File: src/rtl/pll_lock_reset_seq.sv
// Reset sequencer for the DDR3 rPLL domain: pulses PLL reset, qualifies lock, then releases
// the DDR controller and user-logic resets in order, re-sequencing on lock loss.
module pll_lock_reset_seq #(
  parameter int SYNC_STAGES      = 2,
  parameter int PLL_RST_CYC      = 16,
  parameter int LOCK_STABLE_CYC  = 1024,
  parameter int LOCK_TIMEOUT_CYC = 270000,
  parameter int CNT_W            = 8
) (
  input  logic             clk,
  input  logic             rst_n,
  input  logic             pll_lock,
  input  logic             calib_done,
  output logic             pll_rst,
  output logic             ddr_rst_n,
  output logic             sys_rst_n,
  output logic             ready,
  output logic [CNT_W-1:0] retry_cnt,
  output logic [CNT_W-1:0] loss_cnt
);
  // state     | meaning
  // PLL_RST   | pll_rst driven high for PLL_RST_CYC cycles
  // WAIT_LOCK | waiting for LOCK_STABLE_CYC consecutive synced-lock cycles, or timeout
  // DDR_REL   | DDR controller out of reset, waiting for calibration done
  // RUN       | all resets released, ready high

  localparam int MAX_AB  = (LOCK_TIMEOUT_CYC > LOCK_STABLE_CYC) ? LOCK_TIMEOUT_CYC : LOCK_STABLE_CYC;
  localparam int MAX_CYC = (MAX_AB > PLL_RST_CYC) ? MAX_AB : PLL_RST_CYC;
  localparam int TMR_W   = $clog2(MAX_CYC + 1);
  localparam int STB_W   = $clog2(LOCK_STABLE_CYC + 1);

  localparam logic [TMR_W-1:0] RST_LAST = TMR_W'(PLL_RST_CYC - 1);
  localparam logic [TMR_W-1:0] TMO_LAST = TMR_W'(LOCK_TIMEOUT_CYC - 1);
  localparam logic [STB_W-1:0] STB_DONE = STB_W'(LOCK_STABLE_CYC);

  typedef enum logic [1:0] {
    S_PLL_RST   = 2'd0,
    S_WAIT_LOCK = 2'd1,
    S_DDR_REL   = 2'd2,
    S_RUN       = 2'd3
  } state_t;

  state_t                 state;
  logic [TMR_W-1:0]       timer;
  logic [STB_W-1:0]       stable;
  logic [SYNC_STAGES-1:0] lock_sync;
  logic [SYNC_STAGES-1:0] cal_sync;
  logic                   lock_s;
  logic                   cal_s;

  always_ff @(posedge clk or negedge rst_n) begin
    if (!rst_n) begin
      lock_sync <= '0;
      cal_sync  <= '0;
    end else begin
      lock_sync <= {lock_sync[SYNC_STAGES-2:0], pll_lock};
      cal_sync  <= {cal_sync[SYNC_STAGES-2:0], calib_done};
    end
  end

  assign lock_s = lock_sync[SYNC_STAGES-1];
  assign cal_s  = cal_sync[SYNC_STAGES-1];

  always_ff @(posedge clk or negedge rst_n) begin
    if (!rst_n) begin
      state     <= S_PLL_RST;
      timer     <= '0;
      stable    <= '0;
      pll_rst   <= 1'b1;
      ddr_rst_n <= 1'b0;
      sys_rst_n <= 1'b0;
      ready     <= 1'b0;
      retry_cnt <= '0;
      loss_cnt  <= '0;
    end else if ((state == S_DDR_REL || state == S_RUN) && !lock_s) begin
      // lock lost after release: pull both resets and re-qualify lock without a PLL reset
      state     <= S_WAIT_LOCK;
      timer     <= '0;
      stable    <= '0;
      ddr_rst_n <= 1'b0;
      sys_rst_n <= 1'b0;
      ready     <= 1'b0;
      if (loss_cnt != '1) loss_cnt <= loss_cnt + CNT_W'(1);
    end else begin
      case (state)
        S_PLL_RST: begin
          if (timer == RST_LAST) begin
            state   <= S_WAIT_LOCK;
            timer   <= '0;
            stable  <= '0;
            pll_rst <= 1'b0;
          end else begin
            timer <= timer + TMR_W'(1);
          end
        end
        S_WAIT_LOCK: begin
          // stability is tested first so a coincident timeout does not trigger a retry
          if (stable == STB_DONE) begin
            state     <= S_DDR_REL;
            ddr_rst_n <= 1'b1;
          end else if (timer == TMO_LAST) begin
            state   <= S_PLL_RST;
            timer   <= '0;
            pll_rst <= 1'b1;
            if (retry_cnt != '1) retry_cnt <= retry_cnt + CNT_W'(1);
          end else begin
            timer  <= timer + TMR_W'(1);
            stable <= lock_s ? stable + STB_W'(1) : '0;
          end
        end
        S_DDR_REL: begin
          if (cal_s) begin
            state     <= S_RUN;
            sys_rst_n <= 1'b1;
            ready     <= 1'b1;
          end
        end
        S_RUN: begin
          state <= S_RUN;
        end
        default: begin
          state <= S_PLL_RST;
        end
      endcase
    end
  end

endmodule

File: config.mk
export PLATFORM = asap7
export DESIGN_NAME = pll_lock_reset_seq
export DESIGN_NICKNAME = d
export VERILOG_FILES = /design/src/rtl/pll_lock_reset_seq.sv
export SDC_FILE = /design/constraint.sdc
export NUM_CORES = 1
export LEC_CHECK = 0
export BUFFER_PORTS_ARGS = -buffer_cell BUFx2_ASAP7_75t_R
export CORE_MARGIN = 1
export CORE_UTILIZATION = 50
export CORNER = WC
export CTS_BUF_LIST = BUFx4_ASAP7_75t_R BUFx8_ASAP7_75t_R
export DETAILED_ROUTE_END_ITERATION = 8
export HOLD_SLACK_MARGIN = 3.0
export PLACE_DENSITY_LB_ADDON = 0.08
export SETUP_SLACK_MARGIN = 10.0
export SYNTH_ARGS = -nofsm -noshare
export SYNTH_HDL_FRONTEND = slang
export SYNTH_SLANG_ARGS = --single-unit
File: constraint.sdc
# times in ps, capacitances in fF
create_clock -name clk -period 570 [get_ports clk]
set_input_delay 28.5 -clock clk [delete_from_list [all_inputs] [get_ports clk]]
set_output_delay 28.5 -clock clk [all_outputs]
set_load 2 [all_outputs]
# Word level (Yosys, flattened, before mapping)
# Index checks and enable logic that the tools add are counted.
# totals
register_bits,55
inputBits,4
elab_cells,77
# op_classes
addsub,4
n_eq_ne,16
n_mux,27
n_bitwise,2
n_reduce_logical,18
# op_table
operator,n
$mux 19,4
$mux 11,5
$pmux 19 s2,1
$pmux 11 s2,1
$add 19x1->19 const B,1
$eq 19x19->1 const B,1
$eq 19x4->1 const B,1
$add 8x1->8 const B,2
$ne 8x8->1 const B,2
$add 11x1->11 const B,1
$eq 11x11->1 const B,1
$mux 2,5
$reduce_and 5->1,2
$reduce_bool 2->1,5
$mux 1,9
$ne 3x3->1 const B,3
$pmux 2 s4,1
$reduce_and 2->1,4
$ne 2x2->1 const B,3
$eq 2x2->1 const B,2
$ne 4x4->1 const B,1
$reduce_and 4->1,1
$ne 3x2->1 const B,1
$reduce_and 3->1,1
other kinds (8),9

# Longest topological paths before layout
# Gate-level depths: netlist of run 1.
# depth
word_depth,6
depth_mapped,10
depth_no_buf,7

# Worst setup path before layout of run 1
# Ideal clock, no wire load.
# synth_timing
kind,reg-to-reg
from,reg timer[0]
to,reg retry_cnt[5]
setup_ps,38.3
arrival_time_ps,531.2
path_slack_ps,0.5
stages_incl_launch_ff,9
n_path_buf,2
period_less_slack_ps,569.5
path_cell_list,DFFASRHQNx1 BUFx6f OR4x2 OR5x1 BUFx3 OR5x2 OR2x6 OR5x1 XNOR2x1
# synth_via
elab_chain_len,2
# synth_lines
item,line_no,rtl
start: declaration,44,logic [TMR_W-1:0] timer;
start signal: assignment,93,timer <= timer + TMR_W'(1);
start signal: assignment,107,timer <= timer + TMR_W'(1);
$eq 19x19->1,101,end else if (timer == TMO_LAST) begin
$reduce_and 5->1 (no source line),--,
end signal: assignment,105,if (retry_cnt != '1) retry_cnt <= retry_cnt + CNT_W'(1);
end: declaration,18,"output logic [CNT_W-1:0] retry_cnt,"
# Every way passes these cells.
# A chain may end at the register's enable or synchronous reset.

# Worst setup path in the final report of run 1
# layout_timing
from,reg timer[2]
to,reg retry_cnt[5]
# The elaborated chain is that of the path after synthesis.

==> impl_metrics.tcl, run 1 <==
set metrics [dict create \
    max_slew_margin_pct 45.1 \
    grtUsagem4_pct 1.98 \
    finalPower_mw 0.124 \
    synth-main-ff-cell "DFFASRHQNx1" \
    grt_max_degree 28 \
    diodes 0 \
    fin_crit_sh_pct 95.2 \
    wl_um 806 \
    hp-class "in2reg" \
    hold_path_depth 4 \
    ys_seq_elements 55 \
    grt_first_pass_wirelength_um 1330 \
    status "complete, no violations" \
    cts_setup_buffers 0 \
    ant_nets 0 \
    overflow 0 \
    power_density_nw_per_um2 2340 \
    vias 3150 \
    io_pins 24 \
    synth_largest_area_cell "DFFASRHQNx1" \
    layout_common_cells "DFFASRHQNx1, TIEHIx1, BUFx2" \
    fin_worst_skew_ps 7.47 \
    swShare_pct 36.2 \
    htreeDepth 2 \
    rsz0062_at_grt "no" \
    syn_area_um2 45.0 \
    postLayoutCoreUtil_pct 61.0 \
    first_pass_iters 3 \
    p_int_mw 0.0786 \
    end_kind "flop" \
    synth_area_leaders "DFFASRHQNx1, INVx1, AO21x1" \
    yosysSeqAreaShare_pct 46.4 \
    cts_sinks 55 \
    grt_use_total_pct 7.58 \
    hold_viol 0 \
    drv_slew 0 \
    final-setup-viol-count 0 \
    crit_fanout 5 \
    multi_input_area_um2 20.9 \
    drc 0 \
    fp.dieW_um 11.5 \
    regArea_um2 20.8 \
    gp_congestion 0.553 \
    grt_use_m2_pct 18.7 \
    syn_avg_cell_area_um2 0.146 \
    startpoint_type "flop" \
    fin_tns_setup_ps 0 \
    die_area_um2 132 \
    yosysWarnings 1 \
    switchingPower_mw 0.0448 \
    routed_via_density 6.62 \
    total_leakage_power_nw 593 \
    drtIter0Drc 99 \
    numCtsBuffers 5 \
    cts_tree "done" \
    power_frac_comb_pct 14.1 \
    synthCells 309 \
    num-nets-final 411 \
    hpwl_um 582 \
    ff2ff_path_depth 6 \
    clk_latency_ps 88 \
    synth_top_cell_area_share_pct 46.4 \
    drv_cap 0 \
    async_reset_ff_share_pct 100 \
    busiest_layer "M2" \
    n_fill_cell 468 \
    ir_drop_v 0.00102 \
    fp.dieH_um 11.5 \
    grt_pass1_vias 2876 \
    cts-root-buf "BUFx4" \
    io_buffers 23 \
    critical_path_class "reg2reg" \
    start_util_pct 51.8 \
    areaGrowthSynthToFinish_pct 17.8 \
    p_seq_share_pct 47.9 \
    rows 34 \
    cp.arrival_ps 605 \
    yosysUniqueCellTypes 37 \
    cts_max_path_buffers 2 \
    core_um2 86.8 \
    wl_per_cell_um 1.69 \
    grt_util_m3_pct 14.9 \
    p_clk_share_pct 38.0 \
    clock.fmax_mhz 1840 \
    clk_pin_slew_worst_paths_ps 50 \
    required_ps 632 \
    fin_crit_ps 543 \
    tightest_slew_ps 176 \
    drive_gt1_share_pct 29.4 \
]
state kept, by name, summed over array words and instances, names as in the netlist, 2 cells and up:
signal and cells:
cal_sync 2, lock_sync 2, loss_cnt 8, retry_cnt 8, stable 11, state 2
timer 19
synth_stat cells (7+ instances only):
library cell and n:
DFFASRHQNx1 55, INVx1 45, AO21x1 22, OR3x1 21
NOR2x1 16, NAND2x1 15, AND2x2 12, BUFx2 11
OA21x2 11, OAI21x1 11, AND4x1 10, XNOR2x2 10
AND3x1 7, OR4x2 7, OR5x1 7
cells by family (layout without fill, tap and decap cells):
| logic type | count (synthesis) | in the layout | synth area share (%) |
|---|---|---|---|
| and+or+nand+nor | 111 | 111 | 24.4 |
| buffers and inverters | 60 | 105 | 7.13 |
| other | 1 | 55 | 0.0973 |
| xor gates and xnor gates | 17 | 17 | 6.13 |
| DFF | 55 | 55 | 46.4 |
| AOI/OAI and AO/OA | 65 | 65 | 15.9 |
metrics by stage:
stage,setup slack (ps),hold WS [ps],area (um^2),cells
floorplan,0.554,-14.3,47.3,363
global placement,37.3,35.3,51.1,457
detailed placement,33.0,35.5,51.1,457
CTS,26.7,8.59,53.0,476
global route,18.1,7.42,53.0,476
finish,27.3,12.4,53.0,476
metal layers:
layer | wire length (um) | vias up
M7 | 0 | -
M6 | 0 | 0
M5 | 13 | 0
M4 | 63 | 15
M3 | 403 | 155
M2 | 326 | 1783
M1 | - | 1197
final cells by class:
cell class | instances | area share, %
multi-input cells | 193 | 39.4
flip-flops and latches | 55 | 39.4
clock inverters | 3 | 1.02
well taps | 68 | 3.74
clock buffers | 5 | 0.964
inverters | 46 | 3.83
repair buffers | 51 | 7.13
tie cells | 55 | 4.54
timing repair:
| action | in CTS | in global routing |
|---|---|---|
| hold buffers | 11 | 0 |
| gates resized for setup | 0 | 0 |
| hold endpoints to repair | 30 | 0 |
critical path, cell delays in order (launching register included):
cell	delay (ps)
DFFASRHQNx1	114
OR4x2	88
OR5x1	74
OR5x2	88
OR2x6	50
OR5x1	81
XNOR2x1	20
power groups by stage:
stage / Clock [mW] / Sequential (mW) / Combinational [mW]
after floorplan: 0 / 0.0618 / 0.0115
after CTS: 0.0480 / 0.0594 / 0.0174
after global routing: 0.0501 / 0.0597 / 0.0186
after detailed placement: 0 / 0.0612 / 0.0163
after global placement: 0 / 0.0613 / 0.0161
final: 0.0471 / 0.0594 / 0.0175
final timing paths:
check / start / endpoint / slack (ps)
worst max-delay path: timer[2]$_DFFE_PN0P_ / retry_cnt[5]$_DFFE_PN0P_ / 27
worst min-delay path: calib_done / cal_sync[0]$_DFF_PN0_ / 12
worst max register to register: timer[2]$_DFFE_PN0P_ / retry_cnt[5]$_DFFE_PN0P_ / 27
worst min register to register: lock_sync[0]$_DFF_PN0_ / lock_sync[1]$_DFF_PN0_ / 68
max in group asynchronous: rst_n / ready$_DFFE_PN0P_ / 459
min in group asynchronous: rst_n / pll_rst$_DFFE_PN1P_ / 13
Power figures use the tool's default switching activity.
==> run 2, diff against run 1 <==
--- a/config.mk
+++ b/config.mk
@@ -6,8 +6,10 @@
 export NUM_CORES = 1
 export LEC_CHECK = 0
 export BUFFER_PORTS_ARGS = -buffer_cell BUFx2_ASAP7_75t_R
-export CORE_MARGIN = 1
-export CORE_UTILIZATION = 50
+export CELL_PAD_IN_SITES_DETAIL_PLACEMENT = 0
+export CELL_PAD_IN_SITES_GLOBAL_PLACEMENT = 1
+export CORE_MARGIN = 1.2
+export CORE_UTILIZATION = 46
 export CORNER = WC
 export CTS_BUF_LIST = BUFx4_ASAP7_75t_R BUFx8_ASAP7_75t_R
 export DETAILED_ROUTE_END_ITERATION = 8
==> run 2 against run 1 <==
Worst hold slack got worse by 3.6 ps. Register-to-register slack got worse by 2 ps. Worst setup slack got worse by 1.9 ps. Via count down 0.79%. Highest routed layer unchanged. Critical endpoint unchanged. Critical path type unchanged. Design area is 1.1% higher. Sequential share of layout area is 0.43 points lower.
==> impl_metrics.tcl, run 2 (same netlist as run 1, synthesis figures left out) <==
set metrics [dict create \
    required_ps 630 \
    grt_pass1_vias 2946 \
    clk_pin_slew_worst_paths_ps 53 \
    end_kind "flop" \
    cts_tree "done" \
    die_area_um2 151 \
    fin_crit_ps 545 \
    rows 36 \
    tightest_slew_ps 122 \
    n_fill_cell 542 \
    drtIter0Drc 61 \
    finalInstanceArea_um2 53.5 \
    fp.dieW_um 12.3 \
    fp.dieH_um 12.3 \
    final-setup-viol-count 0 \
    rsz0062_at_grt "no" \
    multi_input_area_um2 20.9 \
    hold_viol 0 \
    io_pins 24 \
    first_pass_iters 4 \
    status "complete, no violations" \
    fin_worst_skew_ps 8.61 \
    numCtsBuffers 5 \
    crit_fanout 5 \
    largest_register "timer" \
    drv_slew 0 \
    overflow 0 \
    critical_path_class "reg2reg" \
    hold_slack_ps 8.78 \
    max_slew_margin_pct 61.9 \
    hpwl_um 600 \
    wl_um 820 \
    largest_reg_flops 19 \
    io_buffers 23 \
    routed_via_density 6.44 \
    drive_gt1_share_pct 30.3 \
    ant_nets 0 \
    htreeDepth 2 \
    wl_per_cell_um 1.69 \
    total_leakage_power_nw 604 \
    clock.fmax_mhz 1840 \
    vias 3125 \
    diodes 0 \
    fin_tns_setup_ps 0 \
    layout_common_cells "DFFASRHQNx1, TIEHIx1, BUFx2" \
    cp.arrival_ps 605 \
    grt_use_total_pct 6.96 \
    start_util_pct 47.1 \
    ir_drop_v 0.00119 \
    grt_first_pass_wirelength_um 1390 \
    clk_latency_ps 89 \
    regArea_um2 20.8 \
    core_um2 95.5 \
    cts-root-buf "BUFx4" \
    num-nets-final 416 \
    drv_cap 0 \
    grt_max_degree 38 \
    areaGrowthSynthToFinish_pct 19.1 \
    cts_sinks 55 \
    fin_crit_sh_pct 95.5 \
    placed_area_um2 51.5 \
    startpoint_type "flop" \
    power_density_nw_per_um2 2340 \
    gp_congestion 0.550 \
    hp-class "in2reg" \
    top_regs "timer (19), stable (11)" \
    cts_max_path_buffers 2 \
    drc 0 \
]
[run 2: cell count changes in the layout (fill, tap and decap cells not counted)]
cell and delta:
BUFx2 +4, BUFx6f +2, BUFx5 -1
[run 2: final timing paths]
kind	slack (ps)	depth (start not counted)	endpoint	from
min in group asynchronous	10	5	pll_rst$_DFFE_PN1P_	rst_n
min reg2reg	69	1	lock_sync[1]$_DFF_PN0_	lock_sync[0]$_DFF_PN0_
max reg2reg	25	6	retry_cnt[5]$_DFFE_PN0P_	timer[1]$_DFFE_PN0P_
max in group asynchronous	489	5	timer[16]$_DFFE_PN0P_	rst_n
max	25	6	retry_cnt[5]$_DFFE_PN0P_	timer[1]$_DFFE_PN0P_
min	9	4	lock_sync[0]$_DFF_PN0_	pll_lock
[run 2: metal layers]
layer	vias to the layer above	routed length (um)	GRT usage (%)
M1	1207	-	-
M2	1782	342	16.7
M3	118	412	14.1
M4	18	46	1.62
M5	0	19	1.48
M6	0	0	0
M7	-	0	0
[run 2: power by group]
group	leakage, nW	switching (mW)	total (mW)	internal (mW)
clock	14.0	0.0320	0.0478	0.0158
combinational	484	0.0108	0.0186	0.00723
sequential	106	0.00263	0.0588	0.0561
[run 2: through the flow]
step | std cells | utilization [%] | setup WS (ps) | total power [mW]
after floorplan | 363 | - | 0.554 | 0.0733
after global placement | 465 | 54.0 | 34.0 | 0.0778
after detailed placement | 465 | 54.0 | 29.2 | 0.0781
after CTS | 484 | 56.0 | 22.9 | 0.126
after global routing | 485 | 56.0 | 12.4 | 0.130
final | 485 | 56.0 | 25.4 | 0.125
[run 2: critical path, cell delays in order (launching register included)]
cell,delay [ps]
DFFASRHQNx1,117
OR4x2,85
OR5x1,75
OR5x2,89
OR2x6,50
OR5x1,81
XNOR2x1,21
[run 2: final cells by class]
class	count	area share, %
multi-input cells	193	39.0
flip-flops and latches	55	38.9
repair buffers	56	7.92
tie cells	55	4.49
well taps	72	3.92
inverters	46	3.79
clock inverters	3	1.01
clock buffers	5	0.953
[run 2: repair_timing]
item,in CTS,in global routing
setup endpoints to repair,0,1
hold endpoints to repair,40,0
setup buffers,0,1
hold buffers,11,0
==> run 3, diff against run 2 <==
--- a/config.mk
+++ b/config.mk
@@ -12,9 +12,10 @@
 export CORE_UTILIZATION = 46
 export CORNER = WC
 export CTS_BUF_LIST = BUFx4_ASAP7_75t_R BUFx8_ASAP7_75t_R
+export CTS_CLUSTER_SIZE = 40
 export DETAILED_ROUTE_END_ITERATION = 8
 export HOLD_SLACK_MARGIN = 3.0
-export PLACE_DENSITY_LB_ADDON = 0.08
+export PLACE_DENSITY_LB_ADDON = 0.1
 export SETUP_SLACK_MARGIN = 10.0
 export SYNTH_ARGS = -nofsm -noshare
 export SYNTH_HDL_FRONTEND = slang
==> run 3 against run 2 <==
Worst setup slack got worse by 1.4 ps. Utilization decreased by 0.18 points. Clock power decreased by 4.4%. Critical endpoint unchanged. Highest routed layer unchanged. Clock skew fell by 1.7 ps. Register-to-register slack barely moved. Sequential cell count stayed put. Largest power group unchanged.
==> impl_metrics.tcl, run 3 (same netlist as run 1, synthesis figures left out) <==
set metrics [dict create \
    final-setup-viol-count 0 \
    hpwl_um 589 \
    drv_slew 0 \
    ir_drop_v 0.00114 \
    drv_cap 0 \
    numCtsBuffers 5 \
    fp.dieH_um 12.3 \
    cp.arrival_ps 606 \
    fin_worst_skew_ps 6.91 \
    cts-root-buf "BUFx4" \
    drive_gt1_share_pct 30.6 \
    grt_first_pass_wirelength_um 1350 \
    gp_congestion 0.545 \
    core_um2 95.5 \
    dr_wl_m3_um 412 \
    crit_fanout 5 \
    finalInstanceArea_um2 53.4 \
    hold_viol 0 \
    areaGrowthSynthToFinish_pct 18.7 \
    total_leakage_power_nw 604 \
    largest_reg_flops 19 \
    stdcell_count 487 \
    power_density_nw_per_um2 2320 \
    clk_pin_slew_worst_paths_ps 48 \
    fin_crit_sh_pct 95.8 \
    fp.dieW_um 12.3 \
    first_pass_iters 4 \
    hp-class "in2reg" \
    htreeDepth 2 \
    io_buffers 23 \
    cts_resized 0 \
    num-nets-final 418 \
    fin_crit_ps 546 \
    pre_cts_slack_ps 19.1 \
    routed_via_density 6.46 \
    max_slew_margin_pct 27.0 \
    diodes 0 \
    startpoint_type "flop" \
    finalPower_mw 0.124 \
    rows 36 \
    clock.fmax_mhz 1830 \
    largest_register "timer" \
    placed_area_um2 51.7 \
    wl_m4_um 59 \
    required_ps 630 \
    tightest_slew_ps 233 \
    io_pins 24 \
    grt_pass1_vias 2915 \
    final_common_cell "BUFx2" \
    critical_path_class "reg2reg" \
    postLayoutSetupSlackWorst_ps 24.1 \
    cts_max_path_buffers 2 \
    ant_nets 0 \
    wl_um 822 \
    hold_slack_ps 11.6 \
    top_regs "timer (19), stable (11)" \
    fin_tns_setup_ps 0 \
    drc 0 \
    cts_sinks 55 \
    post-place-cells 467 \
    end_kind "flop" \
    die_area_um2 151 \
    wl_per_cell_um 1.69 \
    status "complete, no violations" \
    start_util_pct 47.1 \
    layout_common_cells "BUFx2, DFFASRHQNx1, TIEHIx1" \
    overflow 0 \
    drtIter0Drc 66 \
    cts_tree "done" \
    grt_use_total_pct 6.79 \
    rsz0062_at_grt "no" \
    clk_latency_ps 87 \
    wl_m2_um 333 \
    vias 3148 \
    postLayoutCoreUtil_pct 55.9 \
    grt_max_degree 35 \
]
==> run 3: final cells by class <==
class | instances | area, um^2
well taps | 72 | 2.10
inverters | 46 | 2.03
tie cells | 55 | 2.41
flip-flops and latches | 55 | 20.8
multi-input cells | 193 | 20.9
repair buffers | 58 | 4.32
clock inverters | 3 | 0.292
clock buffers | 5 | 0.510
fillers | 509 | 42.2
==> run 3: per-layer routing <==
layer	GRT usage [%]	vias to the layer above	share of wire, %
M1	-	1211	-
M2	15.7	1776	41
M3	14.1	143	50
M4	1.75	18	7.2
M5	1.48	0	2.1
M6	0	0	0
M7	0	-	0
==> run 3: timing repair <==
action                                  4_1_cts  5_1_grt
endpoints found under the setup margin        0        3
hold endpoints to repair                     37        0
hold buffers                                 11        0
setup buffers                                 0        1
==> run 3: worst max-delay path: stages, from the launching register on <==
cell	delay, ps
DFFASRHQNx1	102
OR4x2	86
OR5x1	86
OR5x2	93
OR2x6	49
OR5x1	81
XNOR2x1	20
==> run 3: worst paths after layout <==
| path | slack, ps | to | start | depth (start not counted) |
|---|---|---|---|---|
| worst max-delay path | 24 | retry_cnt[5]$_DFFE_PN0P_ | timer[3]$_DFFE_PN0P_ | 6 |
| worst min-delay path | 12 | cal_sync[0]$_DFF_PN0_ | calib_done | 4 |
| worst max register to register | 24 | retry_cnt[5]$_DFFE_PN0P_ | timer[3]$_DFFE_PN0P_ | 6 |
| worst min register to register | 67 | lock_sync[1]$_DFF_PN0_ | lock_sync[0]$_DFF_PN0_ | 1 |
| max in group asynchronous | 435 | timer[18]$_DFFE_PN0P_ | rst_n | 5 |
| min in group asynchronous | 13 | pll_rst$_DFFE_PN1P_ | rst_n | 5 |
==> run 3: where the power goes <==
part / total, mW / internal (mW) / switching (mW)
registers: 0.0576 / 0.0561 / 0.00145
logic: 0.0205 / 0.00777 / 0.0122
clock network: 0.0457 / 0.0152 / 0.0304
